<file path="src/rtl/console_tx.sv">
// Memory-mapped console transmitter: snoops CPU stores, queues the low byte of
// stores to the data register and shifts queued bytes out as 8N1 serial frames.
module console_tx #(
    parameter logic [31:0] CONSOLE_ADDR = 32'h0000_FFF0,
    parameter logic [31:0] CTRL_ADDR    = 32'h0000_FFF4,
    parameter int          DEPTH        = 8,
    parameter int          CLKS_PER_BIT = 16
) (
    input  logic                       clk,
    input  logic                       reset,
    input  logic                       mem_write,
    input  logic [31:0]                mem_addr,
    input  logic [31:0]                mem_wdata,
    output logic                       tx,
    output logic                       tx_busy,
    output logic [$clog2(DEPTH):0]     fifo_count,
    output logic                       overflow
);

    localparam int PW = $clog2(DEPTH);
    localparam int CW = PW + 1;
    localparam int TW = $clog2(CLKS_PER_BIT);

    localparam logic [1:0] IDLE  = 2'd0;
    localparam logic [1:0] START = 2'd1;
    localparam logic [1:0] DATA  = 2'd2;
    localparam logic [1:0] STOP  = 2'd3;

    logic [7:0]    fifoMem [DEPTH];
    logic [PW-1:0] wrPtrReg;
    logic [PW-1:0] rdPtrReg;
    logic [CW-1:0] countReg;
    logic [CW-1:0] countNext;
    logic          overflowReg;

    logic [1:0]    stateReg;
    logic [1:0]    stateNext;
    logic [TW-1:0] timerReg;
    logic [TW-1:0] timerNext;
    logic [2:0]    bitIdxReg;
    logic [2:0]    bitIdxNext;
    logic [7:0]    shiftReg;
    logic [7:0]    shiftNext;
    logic          txReg;
    logic          txNext;

    logic          push;
    logic          ctrlWrite;
    logic          pop;
    logic          full;
    logic          fifoEmpty;
    logic          accept;
    logic          dropped;
    logic          timerEnd;
    logic [7:0]    headByte;
    logic          unusedWdata;

    assign unusedWdata = ^mem_wdata[31:8];

    assign push      = mem_write && (mem_addr == CONSOLE_ADDR);
    assign ctrlWrite = mem_write && (mem_addr == CTRL_ADDR);
    assign full      = (countReg == CW'(DEPTH));
    assign fifoEmpty = (countReg == '0);
    // A full FIFO still takes the byte when the head leaves on the same edge.
    assign accept    = push && (!full || pop);
    assign dropped   = push && full && !pop;
    assign timerEnd  = (timerReg == TW'(CLKS_PER_BIT - 1));
    assign headByte  = fifoMem[rdPtrReg];

    always_comb begin
        countNext = countReg;
        case ({accept, pop})
            2'b10:   countNext = countReg + CW'(1);
            2'b01:   countNext = countReg - CW'(1);
            default: countNext = countReg;
        endcase
    end

    always_ff @(posedge clk) begin
        if (accept) begin
            fifoMem[wrPtrReg] <= mem_wdata[7:0];
        end
    end

    always_ff @(posedge clk or posedge reset) begin
        if (reset) begin
            wrPtrReg    <= '0;
            rdPtrReg    <= '0;
            countReg    <= '0;
            overflowReg <= 1'b0;
        end else begin
            countReg <= countNext;
            if (accept) begin
                wrPtrReg <= wrPtrReg + PW'(1);
            end
            if (pop) begin
                rdPtrReg <= rdPtrReg + PW'(1);
            end
            // Setting wins over a clear on the same edge.
            if (dropped) begin
                overflowReg <= 1'b1;
            end else if (ctrlWrite) begin
                overflowReg <= 1'b0;
            end
        end
    end

    always_comb begin
        stateNext  = stateReg;
        timerNext  = timerEnd ? '0 : timerReg + TW'(1);
        bitIdxNext = bitIdxReg;
        shiftNext  = shiftReg;
        txNext     = txReg;
        pop        = 1'b0;
        case (stateReg)
            IDLE: begin
                timerNext = '0;
                txNext    = 1'b1;
                if (!fifoEmpty) begin
                    pop       = 1'b1;
                    shiftNext = headByte;
                    stateNext = START;
                    txNext    = 1'b0;
                end
            end
            START: begin
                if (timerEnd) begin
                    stateNext  = DATA;
                    bitIdxNext = 3'd0;
                    txNext     = shiftReg[0];
                end
            end
            DATA: begin
                if (timerEnd) begin
                    if (bitIdxReg == 3'd7) begin
                        stateNext = STOP;
                        txNext    = 1'b1;
                    end else begin
                        shiftNext  = shiftReg >> 1;
                        bitIdxNext = bitIdxReg + 3'd1;
                        txNext     = shiftReg[1];
                    end
                end
            end
            STOP: begin
                // Chain straight into the next frame when bytes are waiting.
                if (timerEnd) begin
                    if (!fifoEmpty) begin
                        pop       = 1'b1;
                        shiftNext = headByte;
                        stateNext = START;
                        txNext    = 1'b0;
                    end else begin
                        stateNext = IDLE;
                        txNext    = 1'b1;
                    end
                end
            end
            default: begin
                stateNext = IDLE;
                timerNext = '0;
                txNext    = 1'b1;
            end
        endcase
    end

    always_ff @(posedge clk or posedge reset) begin
        if (reset) begin
            stateReg  <= IDLE;
            timerReg  <= '0;
            bitIdxReg <= '0;
            shiftReg  <= '0;
            txReg     <= 1'b1;
        end else begin
            stateReg  <= stateNext;
            timerReg  <= timerNext;
            bitIdxReg <= bitIdxNext;
            shiftReg  <= shiftNext;
            txReg     <= txNext;
        end
    end

    assign tx         = txReg;
    assign tx_busy    = (stateReg != IDLE);
    assign fifo_count = countReg;
    assign overflow   = overflowReg;

endmodule

</file>
<file path="config.mk">
export PLATFORM = ihp-sg13g2
export DESIGN_NAME = console_tx
export DESIGN_NICKNAME = d
export VERILOG_FILES = /design/src/rtl/console_tx.sv
export SDC_FILE = /design/constraint.sdc
export NUM_CORES = 1
export LEC_CHECK = 0
export ABC_AREA = 1
export BUFFER_PORTS_ARGS = -buffer_cell sg13g2_buf_1
export CELL_PAD_IN_SITES_DETAIL_PLACEMENT = 0
export CELL_PAD_IN_SITES_GLOBAL_PLACEMENT = 1
export CORE_ASPECT_RATIO = 0.8
export CORE_MARGIN = 20
export CORE_UTILIZATION = 49
export DETAILED_ROUTE_END_ITERATION = 7
export GPL_ROUTABILITY_DRIVEN = 0
export GPL_TIMING_DRIVEN = 0
export PLACE_DENSITY_LB_ADDON = 0.1
export SLEW_MARGIN = 20
export SYNTH_ARGS = -nofsm -noshare
export SYNTH_HDL_FRONTEND = slang
export SYNTH_SLANG_ARGS = --single-unit
</file>
<file path="constraint.sdc">
create_clock -name clk -period 4.4 [get_ports clk]
set_clock_uncertainty 0.05 [all_clocks]
set_input_delay 0.22 -clock clk [delete_from_list [all_inputs] [get_ports clk]]
set_output_delay 0.22 -clock clk [all_outputs]
set_load 0.02 [all_outputs]
</file>
==> Word-level counts from Yosys, hierarchy flattened <==
Memories as Yosys holds them, arrays and structs flattened.
Index checks and enable logic that the tools add are counted.
{ "op_classes": {"muxes": 32, "addsub": 6, "n_eq_ne": 16, "n_reduce_logical": 19} }
{ "op_table": {"columns": ["cell", "n"], "rows": [
  ["$eq A32 B16 Y1 const B", 2],
  ["$mux W8", 4],
  ["$pmux W8 S3", 1],
  ["$mux W1", 12],
  ["$ne A2 B2 Y1 const B", 6],
  ["$mux W2", 5],
  ["$add A3 B1 Y3 const B", 3],
  ["$mux W3", 3],
  ["$add A4 B1 Y4 const B", 2],
  ["$eq A4 B4 Y1 const B", 2],
  ["$mux W4", 2],
  ["$pmux W2 S4", 1],
  ["$pmux W4 S2", 1],
  ["$reduce_and A4 Y1", 2],
  ["$reduce_bool A2 Y1", 4],
  ["$eq A2 B2 Y1 const B", 3],
  ["$pmux W3 S2", 1],
  ["$logic_and A1 B1 Y1", 5],
  ["$reduce_and A5 Y1", 1],
  ["$eq A2 B1 Y1 const B", 2],
  ["$logic_not A4 Y1", 1],
  ["$pmux W1 S4", 1],
  ["$sub A4 B1 Y4 const B", 1],
  ["$eq A3 B3 Y1 const B", 1],
  ["other kinds (6)", 7]
]} }
{ "totals": {"mem_count": 1, "ram_bits": 64, "ff_bits": 29, "out_inout_bits": 7} }
{ "memory_table": {"columns": ["name", "depth", "word_bits", "read_ports", "rd_clocked_by_memory_dff", "write_ports", "line_no", "rtl"], "rows": [
  ["fifoMem", 8, 8, 1, 0, 1, "29", "logic [7:0] fifoMem [DEPTH];"]
]} }

==> Logic depth before layout (Yosys ltp) <==
Gate-level depths: netlist of run 1.
{ "depth": {"depth_word": 8, "mapped_depth": 15} }

==> Worst setup path after synthesis of run 1 <==
No wires, ideal clock.
{ "synth_timing": {"path_kind": "flip-flop to flip-flop", "from": "register countReg[0], in the netlist fifo_count[0]", "to": "memory fifoMem[7][6]", "arrival_ns": 1.283, "setup_ns": 0.127, "slack_ns": 2.939, "stages_incl_launch_ff": 16, "required_ns": 4.223, "path_cell_list": "dfrbpq_1 > inv_2 > nand3_1 > nor2_2 > nor2_2 > and2_2 > buf_8 > nor3_2 > nor2_2 > inv_4 > nor2_2 > nand3_1 > buf_4 > buf_8 > nand2_1 > o21ai_1"} }
{ "synth_via": {"elab_chain_len": 8} }
{ "synth_rtl": {"columns": ["item", "line_no", "rtl"], "rows": [
  ["from (decl)", "32", "logic [CW-1:0] countReg;"],
  ["from (signal assigned)", "92", "countReg <= countNext;"],
  ["$logic_not A4 Y1", "63", "assign fifoEmpty = (countReg == '0);"],
  ["$mux W1", "119, 148", null],
  ["$mux W1", "147", "if (timerEnd) begin"],
  ["$pmux W1 S2", "115", "case (stateReg)"],
  ["$logic_or A1 B1 Y1 (*)", "65", "assign accept = push && (!full || pop);"],
  ["$logic_and A1 B1 Y1 (*)", "65", null],
  ["$mux W1 (*)", "80", "if (accept) begin"],
  ["$mux W1 (not written as such) (*)", "81", "fifoMem[wrPtrReg] <= mem_wdata[7:0];"],
  ["to (decl)", "29", null]
]} }
Mark *: on every way between the ends. The rest lies on a longest branch, timed or not.

==> Worst setup path after layout of run 1 <==
{ "layout_timing": {"from": "register timerReg[0]", "to": "memory fifoMem[2][7]"} }
{ "layout_via": {"elab_chain_len": 7} }
{ "layout_rtl": {"columns": ["item", "line_no", "rtl"], "rows": [
  ["from (decl)", "38", "logic [TW-1:0] timerReg;"],
  ["from (signal assigned)", "176", "timerReg <= timerNext;"],
  ["$eq A4 B4 Y1", "67", "assign timerEnd = (timerReg == TW'(CLKS_PER_BIT - 1));"],
  ["$mux W1", "147", null],
  ["$pmux W1 S2", "115", null],
  ["$logic_or A1 B1 Y1", "65", null],
  ["$logic_and A1 B1 Y1", "65", null],
  ["$mux W1", "80", null],
  ["$mux W1 (not written as such)", "81", null]
]} }
Every way passes these cells.

==> impl_metrics.toml, run 1 <==
[floorplanning]
die_w_um = 186
initial_core_util_pct = 50.8
dieArea_um2 = 29300
core-area_um2 = 16500
tapcell.inserted = 0
die_h_um = 157
num_io_pins = 74
rows = 30

[logic_synthesis]
synth_top_area_share_pct = 54.2
synth_compound_area_share_pct = 14.5
ys_seq_area_share_pct = 54.2
synth_mux_area_share_pct = 0.216
yosys.area_share.xor_xnor_pct = 1.04
yosys_register_bits = 93
syn_inst = 532
synth_comb_area_leader = "simple AND/OR/NAND/NOR gates"
yosysUniqueCellTypes = 31
synthesis.area_um2 = 8400
ys_warn_count = 1
ys.flop_type = "dfrbpq_1"
yosysTopAreaCell = "dfrbpq_1"
netlist_top_cells_area = "dfrbpq_1 (54%), o21ai_1 (9.2%), nand2_1 (8.3%)"
syn_area_per_cell_um2 = 15.8
synth_simple_gate_area_share_pct = 23.5

[min_path]
hp-class = "input port to flip-flop"
holdPathEnd = "overflow"
hold_depth = 4
hold_start = "mem_addr[2]"

[sta]
finalHoldViolCount = 0
relSlewSlack_pct = 87.4
setup_tns_ps = 0
fin_crit_ps = 2090
rsz0062_at_grt = "no"
period_share_pct = 47.4
fanout_violations = 1
setup_violations = 0
slew_viol_final = 0
tightestPinTransition_ps = 317
max_freq_mhz = 479

[detailed_routing]
drtPass1Iterations = 4
wl_metal2_um = 8210
ant_nets = 0
wl_per_cell_um = 24.4
drc = 0
wl_um = 16800
wl_metal3_um = 8290
drt_iter0_markers = 161
vias_per_cell = 5.63
via_count = 3875
dr_wl_metal4_um = 233
highest_layer = "Metal5"

[global_route]
antenna_found_initial = 0
grt_pass1_wl_um = 26300
grt_max_degree = 17
grtUsageTotal_pct = 8.11
overflow = 0
grt_pass1_vias = 4123

[pwr]
swShare_pct = 14.3
power_leakage_uw = 0.450
power.density_nw_per_um2 = 194
ir_drop_uv = 7200
power_uw = 1970
seq_power_share_pct = 57.6
p_comb_share_pct = 1.6
clkPwrFrac_pct = 40.8
p_switching_uw = 283
cellInternalPower_uw = 1690

[placement]
portBuffers = 49
place.detailed.hpwl_um = 12900
dp.cells = 668

[setup_path]
endpoint_kind = "flip-flop"
crit_path_max_fanout = 8
worst-r2r-setup-slack_ps = 2310
path_class = "flip-flop to flip-flop"
reg2reg_depth = 15
worstSetupStartpointType = "flip-flop"
required_ps = 4510
worstReg2RegStart = "timerReg[0]"
rr_endpoint = "fifoMem[2][7]"
worstPathArrival_ps = 2200

[clock_network]
clock-sinks = 93
cts_buffers = 17
cts_tree = "built"
cts_buffer_depth = 2
hold_buffers = 0
cts_setup_buffers = 0
insertion_delay_ps = 300
htree_levels = 4
cts_resized = 0
clk_pin_slew_ps = 30
cts-root-buf = "buf_8"

[final_layout]
final_nets = 754
layout.cells.non_filler = 688
utilization_pct = 61.4
drive_above_1_share_pct = 8.58
n_antenna_cell = 0
syn2layout_area_growth_pct = 20.9

[outcome]
status = "complete, but fails checks"
failed_checks = "fanout limit"

[run]
drv_cap = 0
cell type report:
cell class | count | area (µm²)
Fill cell | 880 | 6390
Sequential cell | 93 | 4560
Multi-Input combinational cell | 368 | 3300
Clock buffer | 17 | 749
Timing Repair Buffer | 73 | 530
Tie cell | 64 | 464
Inverter | 51 | 292
Buffer | 19 | 249
Clock inverter | 3 | 16.3
cell usage in the layout, fill, tap and decap left out, types with 2 or more instances in the layout:
cell	count
dfrbpq_1	93
nand2b_1	31
a21oi_1	20
inv_4	2
buf_16	16
nand2_2	15
and2_1	3
nor2_1	30
a22oi_1	15
a221oi_1	5
buf_4	6
nand4_1	4
nand3b_1	4
xnor2_1	6
o21ai_1	85
nor3_1	5
nor3_2	2
tiehi	64
buf_1	81
inv_2	2
inv_1	50
nand2_1	96
buf_8	5
nand3_1	34
nor2_2	7
state kept, by name (all words and copies together), names as in the netlist:
register    count
wrPtrReg        3
rdPtrReg        3
fifo_count      4
tx              1
shiftReg        8
stateReg        2
fifoMem        64
bitIdxReg       3
timerReg        4
overflow        1
stage by stage:
step / instance area [µm²] / hold WS, ps / setup WS (ps)
final: 10200 / 123 / 2310
after detailed placement: 9390 / 222 / 2290
after global placement: 9210 / 220 / 2730
after floorplan: 8860 / 208 / 2940
after global routing: 10200 / 120 / 2080
after CTS: 10200 / 122 / 2270
cell usage after synthesis (all sizes together), types with 4 or more instances:
master	number
buf	19
a221oi	5
nand3	34
nand3b	4
nand2	111
nor2	37
nand4	4
xnor2	6
a22oi	15
and2	4
a21oi	21
dfrbpq	93
nand2b	31
nor3	7
o21ai	85
inv	51
metal layers:
metal	up-vias	GRT usage [%]
Metal1	2085	-
Metal2	1745	18.4
Metal3	43	14.4
Metal4	2	0
Metal5	-	0
power by group through the flow:
| stage | Clock [µW] | Combinational (µW) | Sequential (µW) |
|---|---|---|---|
| 3_3_place_gp | 0 | 29.6 | 1150 |
| 4_1_cts | 820 | 31.0 | 1140 |
| 6_report | 806 | 31.4 | 1140 |
| 3_5_place_dp | 0 | 31.0 | 1150 |
| 2_1_floorplan | 0 | 15.2 | 1150 |
| 5_1_grt | 848 | 36.2 | 1140 |
cells by family (layout without fill, tap and decap cells):
group                     count (synthesis)  count (layout)
other                                     1              64
xor gates and xnor gates                  6               6
buffers and inverters                    70             163
AOI/OAI and AO/OA                       127             127
and+or+nand+nor                         234             234
muxes                                     1               1
DFF                                      93              93
how the worst max path moves through the flow:
stage | from | to | slack [ps]
after floorplan | fifo_count[0] | fifoMem[7][6] | 2940
after global placement | mem_addr[16] | fifoMem[2][5] | 2730
after detailed placement | timerReg[0] | fifoMem[2][7] | 2290
after CTS | timerReg[0] | fifoMem[2][5] | 2270
after global routing | timerReg[0] | fifoMem[2][5] | 2080
final | timerReg[0] | fifoMem[2][7] | 2310
worst max-delay path: stages (launching register included):
cell      delay [ps]
dfrbpq_1         200
nand2_2           60
nor2b_2           80
nand2_2          100
nand2_2           70
and2_2           120
buf_8             70
buf_1            200
nor3_2           100
nor2_2           100
inv_4             50
nor3_2           120
nand2_2          200
buf_8            130
buf_1            160
o21ai_1          120
(Power assumes the default switching activity.)
==> run 2, diff against run 1 <==
ABC_AREA = 0   (was 1)
CORE_UTILIZATION = 48   (was 49)
clock period = 2.1 ns   (was 4.4 ns; I/O delays follow)
==> run 2 against run 1 <==
The run still ends with fanout limit unresolved; die area is 2.0% higher; first-iteration DRC count is 14% higher; synthesized cell count is 27% lower; clock-buffer cell count stayed put; area after synthesis is 0.56% higher; via count is 20% lower; clock power is 110% higher; cell count is 24% lower; combinational power is 80% higher; utilization is 1.3 points lower; setup slack worse by 2100 ps; global-route usage is 1.3 points lower; critical path type unchanged; critical endpoint is now shiftReg[1]; largest cell class unchanged.
==> impl_metrics.toml, run 2 <==
[outcome]
status = "complete, but fails checks"
failed_checks = "fanout limit"

[final_layout]
final_cell_mix = "dfrbpq_1 (93), buf_1 (73), mux2_1 (66), tiehi (64), nand2_1 (25)"
regMostFlops = "fifoMem"
layout_commonest_cell = "dfrbpq_1"
syn2layout_area_growth_pct = 19.2
largest_reg_flops = 64
final_nets = 591
drive_above_1_share_pct = 8.76
n_antenna_cell = 0
top_regs = "fifoMem x64, shiftReg x8"

[sta]
setup_violations = 0
max_freq_mhz = 518
fanout_violations = 1
finalHoldViolCount = 0
period_share_pct = 92.0
layout_setup_ws_ps = 168
tightestPinTransition_ps = 391
relSlewSlack_pct = 84.4
fin_crit_ps = 1930
rsz0062_at_grt = "no"
setup_tns_ps = 0
slew_viol_final = 0

[pwr]
power.density_nw_per_um2 = 409
clkPwrFrac_pct = 40.9
cellInternalPower_uw = 3540
p_switching_uw = 582
p_comb_share_pct = 1.4
swShare_pct = 14.1
ir_drop_uv = 3840
power_leakage_uw = 0.479
seq_power_share_pct = 57.7

[min_path]
hp-class = "input port to async pin"

[logic_synthesis]
syn_inst = 387
synth_common_cells = "dfrbpq_1 (93), mux2_1 (66), nand2_1 (25)"
ys_warn_count = 1
ys_seq_area_share_pct = 53.9
netlist_top_cells_area = "dfrbpq_1 (54%), mux2_1 (14%), mux4_1 (7.2%)"
yosysTopAreaCell = "dfrbpq_1"
yosysUniqueCellTypes = 35
yosysMostFrequentCell = "dfrbpq_1"
syn_area_per_cell_um2 = 21.8
yosys_register_bits = 93
synthesis.area_um2 = 8450
ys.flop_type = "dfrbpq_1"
synth_top_area_share_pct = 53.9

[detailed_routing]
vias_per_cell = 5.87
dr_wl_metal4_um = 143
drtPass1Iterations = 4
drt_iter0_markers = 183
via_count = 3083
wl_per_cell_um = 28.1
wl_um = 14800
wl_metal2_um = 8080
wl_metal3_um = 6540
ant_nets = 0
drc = 0

[global_route]
overflow = 0
grt_pass1_wl_um = 23400
antenna_found_initial = 0
grt_max_degree = 17
grtUsageTotal_pct = 6.84
grt_pass1_vias = 3412

[placement]
place.detailed.hpwl_um = 10800
pre_cts_ws_ps = 136
portBuffers = 40

[clock_network]
cts-root-buf = "buf_8"
clk_pin_slew_ps = 30
insertion_delay_ps = 290
clock-sinks = 93
cts_buffers = 17
cts_setup_buffers = 0
cts_buffer_depth = 2
hold_buffers = 0
htree_levels = 4
cts_tree = "built"
cts_resized = 0

[setup_path]
required_ps = 2210
endpoint_kind = "flip-flop"
path_class = "flip-flop to flip-flop"
worstPathArrival_ps = 2040
worst-r2r-setup-slack_ps = 170
reg2reg_depth = 14
worstSetupStartpointType = "flip-flop"
crit_path_max_fanout = 8
rr_endpoint = "shiftReg[1]"
worstReg2RegStart = "stateReg[1]"

[run]
drv_cap = 0

[floorplanning]
initial_core_util_pct = 50.4
rows = 30
dieArea_um2 = 29900
tapcell.inserted = 0
die_w_um = 188
die_h_um = 159
num_io_pins = 74
core-area_um2 = 16800
-- run 2: changes by cell type after synthesis, moves of 9 or more --
cell and delta:
mux2_1 +65, buf_1 +10, buf_2 +12, mux4_1 +16
a22oi_1 -9, o21ai_1 -64, nor2_1 -15, nand2_1 -71
inv_1 -36, nand3_1 -19, nand2b_1 -22, nand2_2 -15
a21oi_1 -13
-- run 2: logic make-up after synthesis --
kind of cell	share of synthesized area, %
compound gates	4.42
flops	53.9
other cells	0.0859
xor+xnor	2.06
mux	21.4
buf+inv	5.84
simple gates	12.3
-- run 2: worst max path at each step --
| stage | cells past startpoint | startpoint | endpoint | slack, ps |
|---|---|---|---|---|
| floorplan | 10 | stateReg[1] | fifoMem[5][0] | 630 |
| global placement | 9 | timerReg[0] | fifoMem[5][0] | 450 |
| detailed placement | 9 | rdPtrReg[0] | shiftReg[3] | 140 |
| CTS | 9 | rdPtrReg[0] | shiftReg[3] | 130 |
| global route | 14 | stateReg[1] | shiftReg[1] | 9 |
| finish | 14 | stateReg[1] | shiftReg[1] | 170 |
-- run 2: final cells by class --
cell class	count	area, µm²
multi-input cells	242	3390
inverters	12	70.8
tie cells	64	464
clock inverters	3	16.3
clock buffers	17	749
flip-flops and latches	93	4560
repair buffers	55	399
plain buffers	39	423
fillers	847	6700
-- run 2: metal layers --
layer	vias to the layer above	global-route usage, %	part of all wire [%]
Metal3	36	11.2	44
Metal4	0	0	0.97
Metal1	1669	-	-
Metal5	-	0	0
Metal2	1378	16.8	55
-- run 2: worst max-delay path, stage by stage, from the launching register on --
cell,delay (ps)
dfrbpq_1,210
buf_16,90
buf_1,170
nor2_2,80
buf_1,170
inv_4,40
o21ai_1,70
buf_8,110
and2_1,70
buf_2,120
nor2_2,140
buf_2,120
buf_1,190
nand2_1,110
o21ai_1,50
-- run 2: power groups by stage --
stage | clock network (µW) | logic [µW] | registers, µW
floorplan | 0 | 31.2 | 2400
global placement | 0 | 50.3 | 2400
detailed placement | 0 | 54.4 | 2400
CTS | 1710 | 54.6 | 2380
global route | 1770 | 64.5 | 2380
finish | 1690 | 56.4 | 2380
-- run 2: through the flow --
stage	area (µm²)	hold slack, ps	std cells	power (µW)	util (%)
6_report	10100	16.5	525	4120	60.1
3_5_place_dp	9300	224	505	2460	55.5
3_3_place_gp	9200	224	490	2450	54.8
4_1_cts	10100	8.50	525	4140	60.1
5_1_grt	10100	29.5	525	4210	60.1
2_1_floorplan	8910	212	450	2430	-
